## src/rtl/cnn_pkg.sv

```systemverilog
// Shared CNN datapath constants and the IFM window feeder state encoding.
package cnn_pkg;

    localparam int PIX_W    = 8;
    localparam int WORD_PIX = 4;
    localparam int WORD_W   = PIX_W * WORD_PIX;

    typedef enum logic [2:0] {
        ST_IDLE,
        ST_FET0,
        ST_FET1,
        ST_WAIT,
        ST_EMIT,
        ST_DONE
    } feeder_state_t;

endpackage

```

## src/rtl/ifm_window_feeder_if.sv

```systemverilog
// Bus bundles for the window feeder: IFM memory read port and PE pixel stream.
interface ifm_mem_if #(parameter int ADDR_W = 8);
    import cnn_pkg::*;

    logic              mem_rd;
    logic [ADDR_W-1:0] mem_addr;
    logic [WORD_W-1:0] mem_data;

    modport master (output mem_rd, output mem_addr, input  mem_data);
    modport slave  (input  mem_rd, input  mem_addr, output mem_data);
endinterface

interface ifm_pix_if;
    import cnn_pkg::*;

    logic [PIX_W-1:0] pix;
    logic             pix_valid;
    logic             pix_ready;
    logic [3:0]       filt_idx;
    logic             win_first;
    logic             win_last;

    modport master (output pix, output pix_valid, input  pix_ready,
                    output filt_idx, output win_first, output win_last);
    modport slave  (input  pix, input  pix_valid, output pix_ready,
                    input  filt_idx, input  win_first, input  win_last);
endinterface

```

## src/rtl/window_row_stager.sv

```systemverilog
// Two-word (8-pixel) staging register for one window row, read by lane index.
module window_row_stager
    import cnn_pkg::*;
(
    input  logic              clk,
    input  logic              rst_n,
    input  logic              load_lo_i,
    input  logic              load_hi_i,
    input  logic [WORD_W-1:0] word_i,
    input  logic [2:0]        sel_i,
    output logic [PIX_W-1:0]  pix_o
);

    // Lane k of a word lands in stage_q[k] (low word) or stage_q[k+4] (high word).
    logic [2*WORD_PIX-1:0][PIX_W-1:0] stage_q;

    always_ff @(posedge clk or negedge rst_n) begin
        if (!rst_n) begin
            stage_q <= '0;
        end else begin
            if (load_lo_i) stage_q[WORD_PIX-1:0]          <= word_i;
            if (load_hi_i) stage_q[2*WORD_PIX-1:WORD_PIX] <= word_i;
        end
    end

    assign pix_o = stage_q[sel_i];

endmodule

```

## src/rtl/ifm_window_feeder.sv

```systemverilog
// Walks the IFM in convolution-window order and streams one activation per
// accepted cycle to the PE, fetching each window row as two memory words.
module ifm_window_feeder
    import cnn_pkg::*;
#(
    parameter int IFM_W  = 8,
    parameter int IFM_H  = 8,
    parameter int FILT   = 4,
    parameter int STRIDE = 1,
    parameter int ADDR_W = 8
) (
    input  logic              clk,
    input  logic              rst_n,
    input  logic              start_i,
    input  logic [ADDR_W-1:0] base_addr_i,
    ifm_mem_if.master         mem,
    ifm_pix_if.master         px,
    output logic              busy_o,
    output logic              done_o
);

    // state | meaning
    // IDLE  | waiting for start
    // FET0  | read word A (first word of the window row)
    // FET1  | read word A+1, capture word A
    // WAIT  | capture word A+1
    // EMIT  | present one row pixel per accept
    // DONE  | one-cycle done pulse

    localparam int         ROW_WORDS = IFM_W / WORD_PIX;
    localparam logic [7:0] OX_LAST   = 8'((IFM_W - FILT) / STRIDE);
    localparam logic [7:0] OY_LAST   = 8'((IFM_H - FILT) / STRIDE);
    localparam logic [3:0] F_LAST    = 4'(FILT - 1);

    feeder_state_t state_q, state_d;
    logic [7:0]    oy_q, oy_d, ox_q, ox_d;
    logic [3:0]    wr_q, wr_d, wc_q, wc_d;

    logic [ADDR_W-1:0] row_a, c0_a, addr_a;
    logic [2:0]        lane_sel;
    logic [PIX_W-1:0]  stage_pix;
    logic              load_lo, load_hi;

    always_ff @(posedge clk or negedge rst_n) begin
        if (!rst_n) begin
            state_q <= ST_IDLE;
            oy_q    <= '0;
            ox_q    <= '0;
            wr_q    <= '0;
            wc_q    <= '0;
        end else begin
            state_q <= state_d;
            oy_q    <= oy_d;
            ox_q    <= ox_d;
            wr_q    <= wr_d;
            wc_q    <= wc_d;
        end
    end

    // Row start word; the window's first column may sit at any lane of it.
    always_comb begin
        row_a    = ADDR_W'(oy_q) * ADDR_W'(STRIDE) + ADDR_W'(wr_q);
        c0_a     = ADDR_W'(ox_q) * ADDR_W'(STRIDE);
        addr_a   = base_addr_i + row_a * ADDR_W'(ROW_WORDS) + (c0_a >> 2);
        lane_sel = 3'(c0_a[1:0]) + 3'(wc_q);
    end

    window_row_stager u_stager (
        .clk       (clk),
        .rst_n     (rst_n),
        .load_lo_i (load_lo),
        .load_hi_i (load_hi),
        .word_i    (mem.mem_data),
        .sel_i     (lane_sel),
        .pix_o     (stage_pix)
    );

    always_comb begin
        state_d      = state_q;
        oy_d         = oy_q;
        ox_d         = ox_q;
        wr_d         = wr_q;
        wc_d         = wc_q;
        load_lo      = 1'b0;
        load_hi      = 1'b0;
        mem.mem_rd   = 1'b0;
        mem.mem_addr = '0;
        px.pix       = '0;
        px.pix_valid = 1'b0;
        px.filt_idx  = '0;
        px.win_first = 1'b0;
        px.win_last  = 1'b0;
        busy_o       = 1'b0;
        done_o       = 1'b0;

        case (state_q)
            ST_IDLE: begin
                if (start_i) begin
                    oy_d    = '0;
                    ox_d    = '0;
                    wr_d    = '0;
                    wc_d    = '0;
                    state_d = ST_FET0;
                end
            end
            ST_FET0: begin
                busy_o       = 1'b1;
                mem.mem_rd   = 1'b1;
                mem.mem_addr = addr_a;
                state_d      = ST_FET1;
            end
            ST_FET1: begin
                busy_o       = 1'b1;
                mem.mem_rd   = 1'b1;
                mem.mem_addr = addr_a + ADDR_W'(1);
                load_lo      = 1'b1;
                state_d      = ST_WAIT;
            end
            ST_WAIT: begin
                busy_o  = 1'b1;
                load_hi = 1'b1;
                state_d = ST_EMIT;
            end
            ST_EMIT: begin
                busy_o       = 1'b1;
                px.pix_valid = 1'b1;
                px.pix       = stage_pix;
                px.filt_idx  = wr_q * 4'(FILT) + wc_q;
                px.win_first = (wr_q == '0) && (wc_q == '0);
                px.win_last  = (wr_q == F_LAST) && (wc_q == F_LAST);
                if (px.pix_ready) begin
                    if (wc_q != F_LAST) begin
                        wc_d = wc_q + 4'd1;
                    end else begin
                        wc_d    = '0;
                        state_d = ST_FET0;
                        if (wr_q != F_LAST) begin
                            wr_d = wr_q + 4'd1;
                        end else begin
                            wr_d = '0;
                            if (ox_q != OX_LAST) begin
                                ox_d = ox_q + 8'd1;
                            end else begin
                                ox_d = '0;
                                if (oy_q != OY_LAST) begin
                                    oy_d = oy_q + 8'd1;
                                end else begin
                                    oy_d    = '0;
                                    state_d = ST_DONE;
                                end
                            end
                        end
                    end
                end
            end
            ST_DONE: begin
                done_o  = 1'b1;
                state_d = ST_IDLE;
            end
            default: state_d = ST_IDLE;
        endcase
    end

endmodule

```

## src/flat_wrapper.sv

```systemverilog
// flat-port wrapper written by rule: the top's interface ports become plain ports
module ifm_window_feeder_flat import cnn_pkg::*;
#(
    parameter int IFM_W  = 8,
    parameter int IFM_H  = 8,
    parameter int FILT   = 4,
    parameter int STRIDE = 1,
    parameter int ADDR_W = 8
)
  (clk, rst_n, start_i, base_addr_i, busy_o, done_o, mem_mem_rd, mem_mem_addr, mem_mem_data, px_pix, px_pix_valid, px_pix_ready, px_filt_idx, px_win_first, px_win_last);
  ifm_mem_if #(.ADDR_W(ADDR_W)) mem_i ();
  ifm_pix_if px_i ();
  input  logic clk;
  input  logic rst_n;
  input  logic start_i;
  input  logic [ADDR_W-1:0] base_addr_i;
  output logic busy_o;
  output logic done_o;
  output wire logic [$bits(mem_i.mem_rd)-1:0] mem_mem_rd;
  output wire logic [$bits(mem_i.mem_addr)-1:0] mem_mem_addr;
  input wire logic [$bits(mem_i.mem_data)-1:0] mem_mem_data;
  output wire logic [$bits(px_i.pix)-1:0] px_pix;
  output wire logic [$bits(px_i.pix_valid)-1:0] px_pix_valid;
  input wire logic [$bits(px_i.pix_ready)-1:0] px_pix_ready;
  output wire logic [$bits(px_i.filt_idx)-1:0] px_filt_idx;
  output wire logic [$bits(px_i.win_first)-1:0] px_win_first;
  output wire logic [$bits(px_i.win_last)-1:0] px_win_last;
  assign mem_mem_rd = mem_i.mem_rd;
  assign mem_mem_addr = mem_i.mem_addr;
  assign mem_i.mem_data = mem_mem_data;
  assign px_pix = px_i.pix;
  assign px_pix_valid = px_i.pix_valid;
  assign px_i.pix_ready = px_pix_ready;
  assign px_filt_idx = px_i.filt_idx;
  assign px_win_first = px_i.win_first;
  assign px_win_last = px_i.win_last;
  ifm_window_feeder #(.IFM_W(IFM_W), .IFM_H(IFM_H), .FILT(FILT), .STRIDE(STRIDE), .ADDR_W(ADDR_W)) u_core (.clk(clk), .rst_n(rst_n), .start_i(start_i), .base_addr_i(base_addr_i), .mem(mem_i), .px(px_i), .busy_o(busy_o), .done_o(done_o));
endmodule
```

## config.mk

```make
export PLATFORM = asap7
export DESIGN_NAME = ifm_window_feeder_flat
export DESIGN_NICKNAME = d
export VERILOG_FILES = /design/src/rtl/cnn_pkg.sv /design/src/rtl/ifm_window_feeder_if.sv /design/src/rtl/window_row_stager.sv /design/src/rtl/ifm_window_feeder.sv /design/src/flat_wrapper.sv
export SDC_FILE = /design/constraint.sdc
export NUM_CORES = 1
export LEC_CHECK = 0
export BUFFER_PORTS_ARGS = -buffer_cell BUFx3_ASAP7_75t_R
export CELL_PAD_IN_SITES_DETAIL_PLACEMENT = 0
export CELL_PAD_IN_SITES_GLOBAL_PLACEMENT = 1
export CORE_MARGIN = 0.5
export CORE_UTILIZATION = 30
export CORNER = WC
export DETAILED_ROUTE_END_ITERATION = 8
export GPL_TIMING_DRIVEN = 0
export HOLD_SLACK_MARGIN = 15.0
export MAX_ROUTING_LAYER = M5
export PLACE_DENSITY = 0.56
export SETUP_SLACK_MARGIN = 50.0
export SKIP_LAST_GASP = 1
export SLEW_MARGIN = 40
export SYNTH_ARGS = -nofsm -noshare
export SYNTH_HDL_FRONTEND = slang
export SYNTH_SLANG_ARGS = --single-unit
export TNS_END_PERCENT = 100
```

## constraint.sdc

```tcl
# times in ps, capacitances in fF
create_clock -name clk -period 3010 [get_ports clk]
set_clock_uncertainty 20 [all_clocks]
set_input_delay 752.5 -clock clk [delete_from_list [all_inputs] [get_ports clk]]
set_output_delay 752.5 -clock clk [all_outputs]
set_load 1 [all_outputs]
```

-- After elaboration in Yosys (flattened, before gate mapping)
Index checks and enable logic that the tools add are counted.
- flip-flop bits (word level): 91
- output and inout bits: 26
- bits of input ports: 44
- word-level logic and storage cells: 93
- reductions and logical operators: 13
- add/sub/neg operators: 10
- magnitude comparators: 1
- multiplexer cells: 40
- equal/unequal tests: 16
- operators by type and width (operator ; count):
    $mux W8 ; 12
    $pmux W8 S2 ; 3
    $mux W4 ; 7
    $add A8 B1 Y8 const B ; 3
    $bmux W8 S3 ; 1
    $mux W3 ; 6
    $ne A8 B3 Y1 const B ; 2
    $pmux W4 S2 ; 2
    $pmux W3 S5 ; 1
    $ne A2 B2 Y1 const B ; 5
    $add A4 B1 Y4 const B ; 2
    $add A8 B6 Y8 ; 1
    $add A8 B8 Y8 ; 1
    $eq A4 B2 Y1 const B ; 2
    $logic_not A4 Y1 ; 2
    $mux W1 ; 8
    $ne A4 B2 Y1 const B ; 2
    $add A7 B4 Y7 ; 1
    $eq A3 B2 Y1 const B ; 2
    $eq A3 B3 Y1 const B ; 2
    $reduce_and A3 Y1 ; 2
    $reduce_and A6 Y1 ; 1
    $reduce_and A5 Y1 ; 1
    $add A4 B4 Y4 ; 1
    9 further kinds ; 10

-- Depth between registers and ports, before layout
Gate-level depths: netlist of run 1.
- word-level depth: 7
- depth in mapped cells: 17
- gate-level depth less buffers: 15

-- Cells and area by module
A second synthesis of run 1 with hierarchy kept.
- cells, all modules: 608
- area total of the unflattened synthesis: 83.514 µm²
- by module, submodules not included (module ; cells each ; times used ; area each (µm²) ; sequential area each (µm²)):
    window_row_stager ; 323 ; 1 ; 46.816 ; 24.261
    ifm_window_feeder ; 285 ; 1 ; 36.698 ; 10.235

-- Worst setup path after synthesis of run 1
Ideal clock, no wire load.
- kind: in2out
- start point: in base_addr_i[1]
- end point: out mem_mem_addr[6]
- path buffers: 1
- data required time: 2237.5 ps
- setup slack: 897.0 ps
- arrival time: 1340.5 ps
- stages on the path: 11
- cell sequence: FAx1 -> OR3x1 -> FAx1 -> FAx1 -> FAx1 -> INVx1 -> OR3x1 -> OR3x1 -> NAND2x1 -> OA211x2 -> BUFx2
- cells in the longest elaborated chain, start to end: 4
- RTL lines (what ; RTL line ; RTL):
    start: declaration ; flat_wrapper.sv:16 ; input logic [ADDR_W-1:0] base_addr_i;
    $add A8 B8 Y8 (*) ; ifm_window_feeder.sv:64 ; addr_a = base_addr_i + row_a * ADDR_W'(ROW_WORDS) + (c0_a >> 2);
    $add A8 B6 Y8 (*) ; ifm_window_feeder.sv:64 ;
    $add A8 B1 Y8 ; ifm_window_feeder.sv:115 ; mem.mem_addr = addr_a + ADDR_W'(1);
    $pmux W8 S2 (*) ; ifm_window_feeder.sv:96 ; case (state_q)
    end: declaration ; flat_wrapper.sv:20 ; output wire logic [$bits(mem_i.mem_addr)-1:0] mem_mem_addr;
Every way passes the cells marked *; elsewhere a longest branch is shown, timed or not.

-- Final worst setup path of run 1
Same ends and word-level chain as after synthesis.

==> impl_results.md, run 1 <==
- Slew Viols, Final: 0
- Antenna Nets Post-Route: 0
- Syn Inst Count: ~610
- Commonest non-fill, non-tap cell in the layout: AO21x1
- Final nets: roughly 840
- M2 WL: around 920 µm
- Core area: roughly 270 µm²
- Worst Hold Depth: 1
- Area of the multi-input gates: 42.7 µm²
- Worst hold slack: ~83 ps
- Io pins: 70
- Placed insts: approximately 900
- Post-CTS Hold Buffers: 0
- Clock transition at path regs: 38 ps
- Pre-Repair DR Iteration Count: 3
- Crit end category: output port
- CP peak stage delay: 113 ps
- Setup bufs post-CTS: 0
- Gp weighted congestion: 0.597
- Critical-path cell list: BUFx3 -> FAx1 -> OR3x1 -> FAx1 -> FAx1 -> FAx1 -> INVx1 -> OR3x1 -> OR3x1 -> NAND2x1 -> OA211x2 -> BUFx2 -> BUFx3
- Total Routing Usage GR: 10.5%
- Overflow after GRT: 0
- Peak supply drop: ~0.55 mV
- H-tree lvl count: 3
- Worst-path fanout max: 4
- Non-filler cells, final: about 910
- Via Count: slightly above 6000
- Initial core utilization: 30.6%
- Final HPWL DP: 1560 µm
- CTS Buffer Depth: 2
- Area of the die: around 310 µm²
- Cts bufs inserted: 9
- Synth Cell Area: between 80 and 90 µm²
- Per-cell routed wire length: ~2.2 µm
- Number of global-route vias before repair: 5749
- Pleak: ~1100 nW
- # diodes: 0
- Largest net degree at the start of global routing: 36
- Post-route DRC violation count: 0
- Chip Width: 17.7 µm
- Final core utilization: between 30 and 40%
- Yosys warning total: 1
- Synth Register Bits: a little over 90
- Fmax: between 400 and 500 MHz
- Seq. cell area: between 30 and 40 µm²
- Die Y-Extent: ~18 µm
- Avg Inst Size Synth: 0.137 µm²
- Skew-Pair Late Insertion Delay: between 90 and 100 ps
- Vias/cell: 6.64
- Fillers: about 1400
- Share of cells above drive strength 1: 34.3%
- Post-CTS sizing: 0
- First-pass GRT wire length: between 3000 and 4000 µm
- PwrDens: about 1600 nW/µm²
- CTS tree: built
- Routed WL: a little over 2000 µm
- Critical hold path startpoint: u_core.ox_q[1]
- Number of clock sinks: 91
- Least-Margin Pin Slew: about 180 ps
- WP data arrival: about 1400 ps
- Critical path class: in2out
- R2R Path End: u_core.oy_q[4]
- Routed M4 length: just under 100 µm
- Type of the tightest min-delay check: reg2reg
- Area grow syn2layout: 19.2%
- IO Port Bufs: 69
- Setup-failing EPs final: 0
- Slew margin rel.: between 40% and 50%
- Root Driver: BUFx4
- Worst r2r path cells: 8
- R2R setup slack: 2441 ps
- Pwr Total: about 0.16 mW
- Min Tclk post-route: between 2000 and 2500 ps
- Commonest non-fill, non-tap cells in the layout: 101 x AO21x1, 91 x DFFASRHQNx1, 91 x TIEHIx1
- CP required: around 2200 ps
- Crit path top cell by count: FAx1
- Worst R2R Start: u_core.wr_q[1]
- RSZ-0062 raised after global routing: no
- Post-Route Setup TNS: 0 ps
- Row cnt: 61
- Outcome: completed
- M3 wire length: 980 µm
- Crit-path slowest cell: FAx1
- Iter 0 DRT Violations: about 130
- Period utilisation layout: 73.4%
- Final hold viol count: 0
- Setup crit start kind: input pin
- Max cap viols: 0
- Post-synthesis sequential area ratio: approximately two fifths
- WHS Endpoint: u_core.ox_q[1]
- Count of different cell masters after synthesis: 40
-- how the worst max path moves through the flow --
stage | from | slack [ps] | cells past startpoint | to
finish | base_addr_i[1] | 799 | 13 | mem_mem_addr[6]
global route | base_addr_i[1] | 756 | 13 | mem_mem_addr[6]
CTS | base_addr_i[1] | 787 | 13 | mem_mem_addr[6]
detailed placement | base_addr_i[1] | 788 | 13 | mem_mem_addr[6]
global placement | base_addr_i[1] | 793 | 13 | mem_mem_addr[6]
floorplan | base_addr_i[1] | 897 | 11 | mem_mem_addr[6]
-- synth_stat cells --
master       number  area [µm²]
OR3x1            14        1.22
AND2x4            1       0.146
XOR2x2           10        1.60
NAND3x1           1       0.160
AND5x1            4       0.467
AND3x1           15        1.31
NAND2x1          20        1.75
DFFASRHQNx1      91        34.5
OAI22x1           1       0.146
XNOR2x1           1       0.175
BUFx6f            1       0.146
FAx1             10        2.04
OA211x2          27        3.15
BUFx4f            1       0.117
AND4x1            6       0.612
MAJx2             7       0.919
AO21x1          101        8.84
XNOR2x2          18        2.89
AO221x1           3       0.437
INVx2             1      0.0583
AND4x2            1       0.117
TIEHIx1           1      0.0437
BUFx12f           1       0.262
OR4x1             6       0.612
NOR2x2            1       0.146
BUFx2            43        3.13
NOR3x1            1       0.160
OA22x2            2       0.292
OR2x2            18        1.57
AOI211x1          8        1.40
AND2x2           35        3.06
OR5x1             3       0.350
AO22x1            1       0.131
BUFx3             7       0.612
OA21x2            9       0.919
AOI21x1           2       0.233
OAI21x1          22        2.57
AO32x1            1       0.117
NOR2x1           59        5.16
INVx1            59        2.58
-- logic make-up after synthesis --
| logic type | share of synthesized area [%] |
|---|---|
| compound gates | 21.7 |
| xor+xnor | 5.54 |
| fa+ha+maj | 3.52 |
| buf+inv | 8.21 |
| flops | 41.0 |
| other cells | 0.0520 |
| simple gates | 20.0 |
-- cell type report --
| type | instances | area share [%] |
|---|---|---|
| Timing Repair Buffer | 74 | 6.96 |
| Tie cell | 91 | 3.97 |
| Inverter | 60 | 2.63 |
| Buffer | 53 | 4.26 |
| Multi-Input combinational cell | 408 | 42.6 |
| Tap cell | 122 | 3.54 |
| Sequential cell | 91 | 34.4 |
| Clock buffer | 13 | 1.64 |
| Clock inverter | 1 | 0.0726 |
-- sequential cells by signal (all words and copies together), names as in the netlist --
register,flops
u_core.ox_q,8
u_core.oy_q,8
u_core.state_q,3
u_core.u_stager.stage_q,64
u_core.wc_q,4
u_core.wr_q,4
-- per-layer routing --
metal,up-vias,GRT usage [%],share of wire (%)
M6,0,-,0
M7,-,-,0
M3,252,15.8,48
M5,0,2.03,2.2
M2,3488,20.2,45
M4,52,1.28,4.8
M1,2274,-,-
-- through the flow --
stage               worst slack [ps]  area [µm²]
finish                           799         100
global route                     756         100
CTS                              787         100
detailed placement               788        98.6
global placement                 793        97.7
floorplan                        897        88.1
-- critical path, delay by kind of cell --
family,cells,cell delay [ps]
fa+ha+maj,4,328
compound gates,1,39
simple gates,4,202
buf+inv,4,115
-- report_power, final --
group	leakage, nW	switching (mW)	internal [mW]	total [mW]
clock	30.1	0.00920	0.00803	0.0173
combinational	828	0.0476	0.0507	0.0992
sequential	197	0.00803	0.0401	0.0483
No activity file was read; power rests on OpenSTA's default activity.
==> run 2, diff against run 1 <==
--- a/config.mk
+++ b/config.mk
@@ -15,7 +15,7 @@
 export GPL_TIMING_DRIVEN = 0
 export HOLD_SLACK_MARGIN = 15.0
 export MAX_ROUTING_LAYER = M5
-export PLACE_DENSITY = 0.56
+export PLACE_DENSITY = 0.58
 export SETUP_SLACK_MARGIN = 50.0
 export SKIP_LAST_GASP = 1
 export SLEW_MARGIN = 40
==> constraint.sdc (replaced) <==
# times in ps, capacitances in fF
create_clock -name clk -period 1940 [get_ports clk]
set_clock_uncertainty 20 [all_clocks]
set_input_delay 485 -clock clk [delete_from_list [all_inputs] [get_ports clk]]
set_output_delay 485 -clock clk [all_outputs]
set_load 1 [all_outputs]
==> impl_results.md, run 2 (synthesis gave the netlist of run 1 again) <==
- Clock transition at path regs: 38 ps (about the same)
- Antenna Nets Post-Route: 0 (unchanged)
- First-pass GRT wire length: 3110 µm (-1.8%)
- Least-Margin Pin Slew: 161 ps (-22.1 ps)
- Min Tclk post-route: roughly 1700 ps
- Area of the die: 315 µm² (unchanged)
- Max FFs per register: 64 (unchanged)
- Worst R2R Start: u_core.wc_q[0]
- # diodes: 0 (unchanged)
- Skew-Pair Late Insertion Delay: 96 ps (about the same)
- Total Routing Usage GR: 10.3% (-0.21 points)
- Top sig layer: M5
- Number of clock sinks: 91 (unchanged)
- Post-route DRC violation count: 0 (unchanged)
- Routed WL: 2020 µm (-1.4%)
- PwrDens: 2510 nW/µm² (+53%)
- Share of cells above drive strength 1: 34.5% (+0.25 points)
- Per-cell routed wire length: 2.20 µm (-1.7%)
- WP data arrival: 1180 ps (-258 ps)
- R2R Path End: u_core.oy_q[4]
- CP required: 1435 ps (-802 ps)
- Worst-path fanout max: 4 (unchanged)
- Worst r2r path cells: 9 (+1)
- Row cnt: 61 (unchanged)
- CTS tree: built
- Outcome: completed
- RSZ-0062 raised after global routing: no
- Placed insts: 899 (unchanged)
- Period utilisation layout: around 87%
- Worst Hold Depth: 1 (unchanged)
- Final hold viol count: 0 (unchanged)
- M3 wire length: 1030 µm (+5.1%)
- Slew margin rel.: 49.8% (+6.9 points)
- Critical hold path startpoint: u_core.ox_q[1]
- M2 WL: 856 µm (-7.1%)
- Via Count: 6013 (-0.87%)
- Initial core utilization: 30.6% (unchanged)
- Cts bufs inserted: 9 (unchanged)
- Gp weighted congestion: 0.588 (-1.6%)
- Peak supply drop: 0.959 mV (+73%)
- Routed M4 length: 90 µm (-9.1%)
- Critical path class: in2out
- Slew Viols, Final: 0 (unchanged)
- WHS Endpoint: u_core.ox_q[1]
- Setup-failing EPs final: 0 (unchanged)
- H-tree lvl count: 3 (unchanged)
- Crit end category: output port
- Type of the tightest min-delay check: reg2reg
- Post-CTS Hold Buffers: 0 (unchanged)
- PnR worst setup slack: 255 ps (-545 ps)
- Overflow after GRT: 0 (unchanged)
- Chip Width: 17.7 µm (unchanged)
- Setup crit start kind: input pin
- Core area: 275 µm² (unchanged)
- Pleak: 1050 nW (-0.58%)
- Biggest regs: u_core.u_stager.stage_q (64), u_core.ox_q (8), u_core.oy_q (8)
- Pre-Repair DR Iteration Count: 4 (+1)
- R2R setup slack: 1377 ps (-1064 ps)
- Fmax: 593 MHz
- Commonest non-fill, non-tap cell in the layout: AO21x1
- Non-filler cells, final: 916 (+0.33%)
- IO Port Bufs: 69 (unchanged)
- Max cap viols: 0 (unchanged)
- Post-CTS sizing: 0 (unchanged)
- Root Driver: BUFx4
- Most flops, register: u_core.u_stager.stage_q
- Io pins: 70 (unchanged)
- Setup bufs post-CTS: 0 (unchanged)
- Number of global-route vias before repair: 5763 (+0.24%)
- Area grow syn2layout: 19.0%
- Largest net degree at the start of global routing: 37 (+2.8%)
- Vias/cell: 6.56 (-1.2%)
- Final nets: 844 (+0.24%)
- Die Y-Extent: 17.7 µm (unchanged)
- Commonest non-fill, non-tap cells in the layout: 101 x AO21x1, 91 x DFFASRHQNx1, 91 x TIEHIx1
- CTS Buffer Depth: 2 (unchanged)
- Dpl ws: 253 ps (-535 ps)
- Final HPWL DP: 1540 µm (-1.7%)
- Post-Route Setup TNS: 0 ps (unchanged)
- Iter 0 DRT Violations: 136 (+3.0%)
[run 2: cell count changes in the layout (fill, tap and decap cells not counted)]
cell	change
INVx3	+1
INVx5	+1
BUFx2	+4
BUFx8	-3
INVx4	+1
BUFx10	-1
[run 2: critical path, cell delays in order]
cell and delay, ps:
BUFx3 25, FAx1 117, OR3x1 68, FAx1 46, FAx1 62, FAx1 110
INVx1 43, OR3x1 56, OR3x1 58, NAND2x1 21, OA211x2 40, BUFx2 26
BUFx3 23
[run 2: metrics by stage]
step                      hold slack (ps)  power [mW]  utilization [%]  area, µm²
after global routing                 85.5       0.263             36.5        100
after global placement               81.2       0.228             35.5       97.7
final                                81.1       0.252             36.5        100
after CTS                            82.1       0.253             36.4        100
after detailed placement             82.8       0.230             35.9       98.6
after floorplan                      74.3       0.199                -       88.1
[run 2: metal layers]
| layer | vias to the layer above | GRT usage [%] |
|---|---|---|
| M3 | 243 | 16.4 |
| M2 | 3443 | 18.7 |
| M7 | - | - |
| M6 | 0 | - |
| M5 | 0 | 1.99 |
| M4 | 49 | 1.19 |
| M1 | 2278 | - |
[run 2: cell type report]
cell class | instances | area (µm²)
repair buffers | 76 | 7.13
clock inverters | 4 | 0.335
plain buffers | 53 | 4.27
flip-flops and latches | 91 | 34.5
tie cells | 91 | 3.98
clock buffers | 11 | 1.06
multi-input cells | 408 | 42.7
well taps | 122 | 3.56
fillers | 1414 | 175
inverters | 60 | 2.64
[run 2: worst max path at each step]
stage	start	to	slack (ps)
4_1_cts	base_addr_i[1]	mem_mem_addr[6]	251
3_3_place_gp	base_addr_i[1]	mem_mem_addr[6]	259
5_1_grt	base_addr_i[1]	mem_mem_addr[6]	211
3_5_place_dp	base_addr_i[1]	mem_mem_addr[6]	253
6_report	base_addr_i[1]	mem_mem_addr[6]	255
2_1_floorplan	base_addr_i[1]	mem_mem_addr[6]	362
[run 2: power by group]
group | switching (mW) | internal (mW)
sequential | 0.0124 | 0.0622
combinational | 0.0739 | 0.0788
clock | 0.0150 | 0.00816
==> run 3, diff against run 2 <==
--- a/config.mk
+++ b/config.mk
@@ -8,9 +8,11 @@
 export BUFFER_PORTS_ARGS = -buffer_cell BUFx3_ASAP7_75t_R
 export CELL_PAD_IN_SITES_DETAIL_PLACEMENT = 0
 export CELL_PAD_IN_SITES_GLOBAL_PLACEMENT = 1
+export CORE_ASPECT_RATIO = 1.4
 export CORE_MARGIN = 0.5
 export CORE_UTILIZATION = 30
 export CORNER = WC
+export CTS_CLUSTER_SIZE = 28
 export DETAILED_ROUTE_END_ITERATION = 8
 export GPL_TIMING_DRIVEN = 0
 export HOLD_SLACK_MARGIN = 15.0
==> impl_results.md, run 3 (synthesis gave the netlist of run 1 again) <==
- Outcome: completed
- Total Routing Usage GR: 10.7% (+0.40 points)
- Post-CTS Hold Buffers: 0 (unchanged)
- Peak supply drop: 0.542 mV (-43%)
- CP peak stage delay: 121 ps (+4 ps)
- Post-route cell area: 101 µm² (+1.1%)
- Least-Margin Pin Slew: 176 ps (+15.4 ps)
- Crit end category: output port
- Setup bufs post-CTS: 0 (unchanged)
- Non-filler cells, final: 940 (+2.6%)
- PwrDens: 2540 nW/µm² (+1.0%)
- Pre-Repair DR Iteration Count: 4 (unchanged)
- Type of the tightest min-delay check: reg2reg
- Row cnt: 73 (+20%)
- Antenna Nets Post-Route: 0 (unchanged)
- Max FFs per register: 64 (unchanged)
- Number of global-route vias before repair: 5871 (+1.9%)
- Worst Hold Depth: 1 (unchanged)
- Crit-path slowest cell: FAx1
- Setup crit start kind: input pin
- # diodes: 0 (unchanged)
- Pleak: 1060 nW (+0.97%)
- Worst-path fanout max: 4 (unchanged)
- Skew-Pair Late Insertion Delay: 97 ps (about the same)
- Fmax: 593 MHz (about the same)
- H-tree lvl count: 3 (unchanged)
- Setup-failing EPs final: 0 (unchanged)
- Slew Viols, Final: 0 (unchanged)
- Per-cell routed wire length: 2.19 µm (-0.62%)
- IO Port Bufs: 69 (unchanged)
- Initial core utilization: 30.3% (-0.33 points)
- Core area: 278 µm² (+1.1%)
- Overflow after GRT: 0 (unchanged)
- Most flops, register: u_core.u_stager.stage_q
- Post-route DRC violation count: 0 (unchanged)
- First-pass GRT wire length: 3160 µm (+1.5%)
- Number of cells on the critical path: 13 (unchanged)
- Min Tclk post-route: 1686 ps (+0.342 ps)
- Critical-path cell list: BUFx3 -> FAx1 -> OR3x1 -> FAx1 -> FAx1 -> FAx1 -> INVx1 -> OR3x1 -> OR3x1 -> NAND2x1 -> OA211x2 -> BUFx2 -> BUFx3
- Commonest non-fill, non-tap cell in the layout: AO21x1
- Gp weighted congestion: 0.604 (+2.7%)
- Via Count: 6031 (+0.30%)
- Worst r2r path cells: 8 (-1)
- CP delay by family, top: adder cells
- Post-DP Area: 99.3 µm² (+0.64%)
- Period utilisation layout: 86.9% (about the same)
- WP data arrival: 1181 ps (about the same)
- Clock transition at path regs: 39 ps (about the same)
- CP required: 1435 ps (about the same)
- Largest net degree at the start of global routing: 39 (+5.4%)
- Biggest regs: u_core.u_stager.stage_q (64), u_core.ox_q (8), u_core.oy_q (8)
- Final nets: 843 (-0.12%)
- Iter 0 DRT Violations: 135 (-0.74%)
- Slew margin rel.: 45.0% (-4.8 points)
- Number of clock sinks: 91 (unchanged)
- Final hold viol count: 0 (unchanged)
- Dpl ws: 250 ps (-2.59 ps)
- Pwr Total: 0.257 mW (+2.2%)
- Final HPWL DP: 1610 µm (+4.9%)
- Vias/cell: 6.42 (-2.3%)
- Cts bufs inserted: 9 (unchanged)
- Post-Route Setup TNS: 0 ps (unchanged)
- CTS Buffer Depth: 2 (unchanged)
- Root Driver: BUFx4
- Area grow syn2layout: 20.4%
- PnR worst setup slack: 254 ps (-0.342 ps)
- Share of cells above drive strength 1: 34.5% (unchanged)
- Critical path class: in2out
- Routed WL: 2060 µm (+2.0%)
- Crit path top cell by count: FAx1
- Chip Width: 15.2 µm (-15%)
- Bufs and invs on worst path: 4 (unchanged)
- Io pins: 70 (unchanged)
- Post-CTS sizing: 0 (unchanged)
- RSZ-0062 raised after global routing: no
- Max cap viols: 0 (unchanged)
- Die Y-Extent: 20.8 µm (+17%)
- Commonest non-fill, non-tap cells in the layout: 101 x AO21x1, 91 x DFFASRHQNx1, 91 x TIEHIx1
- Placed insts: 922 (+2.6%)
- Area of the die: 315 µm² (+0.16%)
- CTS tree: built
==> run 3: worst paths after layout <==
| kind | to | startpoint | slack [ps] |
|---|---|---|---|
| setup / recovery | mem_mem_addr[6] | base_addr_i[1] | 254 |
| hold / removal | u_core.wc_q[1] | u_core.wc_q[1] | 84 |
| setup reg to reg | u_core.oy_q[4] | u_core.wr_q[1] | 1365 |
| hold reg to reg | u_core.wc_q[1] | u_core.wc_q[1] | 84 |
| max in group asynchronous | u_core.u_stager.stage_q[52] | rst_n | 1398 |
| min in group asynchronous | u_core.u_stager.stage_q[1] | rst_n | 364 |
==> run 3: routing by layer <==
metal	track usage [%]	wire, µm	vias up
M5	2.13	52	0
M6	-	0	0
M3	18.8	1170	267
M4	1.59	108	54
M7	-	0	-
M1	-	-	2278
M2	16.9	732	3432
==> run 3: layout make-up <==
type	instances	area, µm²
Fill cell	1418	176
Inverter	60	2.64
Tie cell	91	3.98
Buffer	53	4.27
Sequential cell	91	34.5
Timing Repair Buffer	75	7.06
Clock inverter	2	0.190
Multi-Input combinational cell	408	42.7
Tap cell	146	4.26
Clock buffer	14	1.72
==> run 3: power by group <==
group	internal [mW]	switching (mW)
registers	0.0622	0.0126
clock network	0.0131	0.0150
logic	0.0785	0.0745
==> run 3: through the flow <==
stage          hold slack [ps]  util [%]
2_1_floorplan             74.3         -
3_3_place_gp              82.6      35.4
3_5_place_dp              83.7      35.7
4_1_cts                   83.2      36.4
5_1_grt                   88.0      36.5
6_report                  84.5      36.5
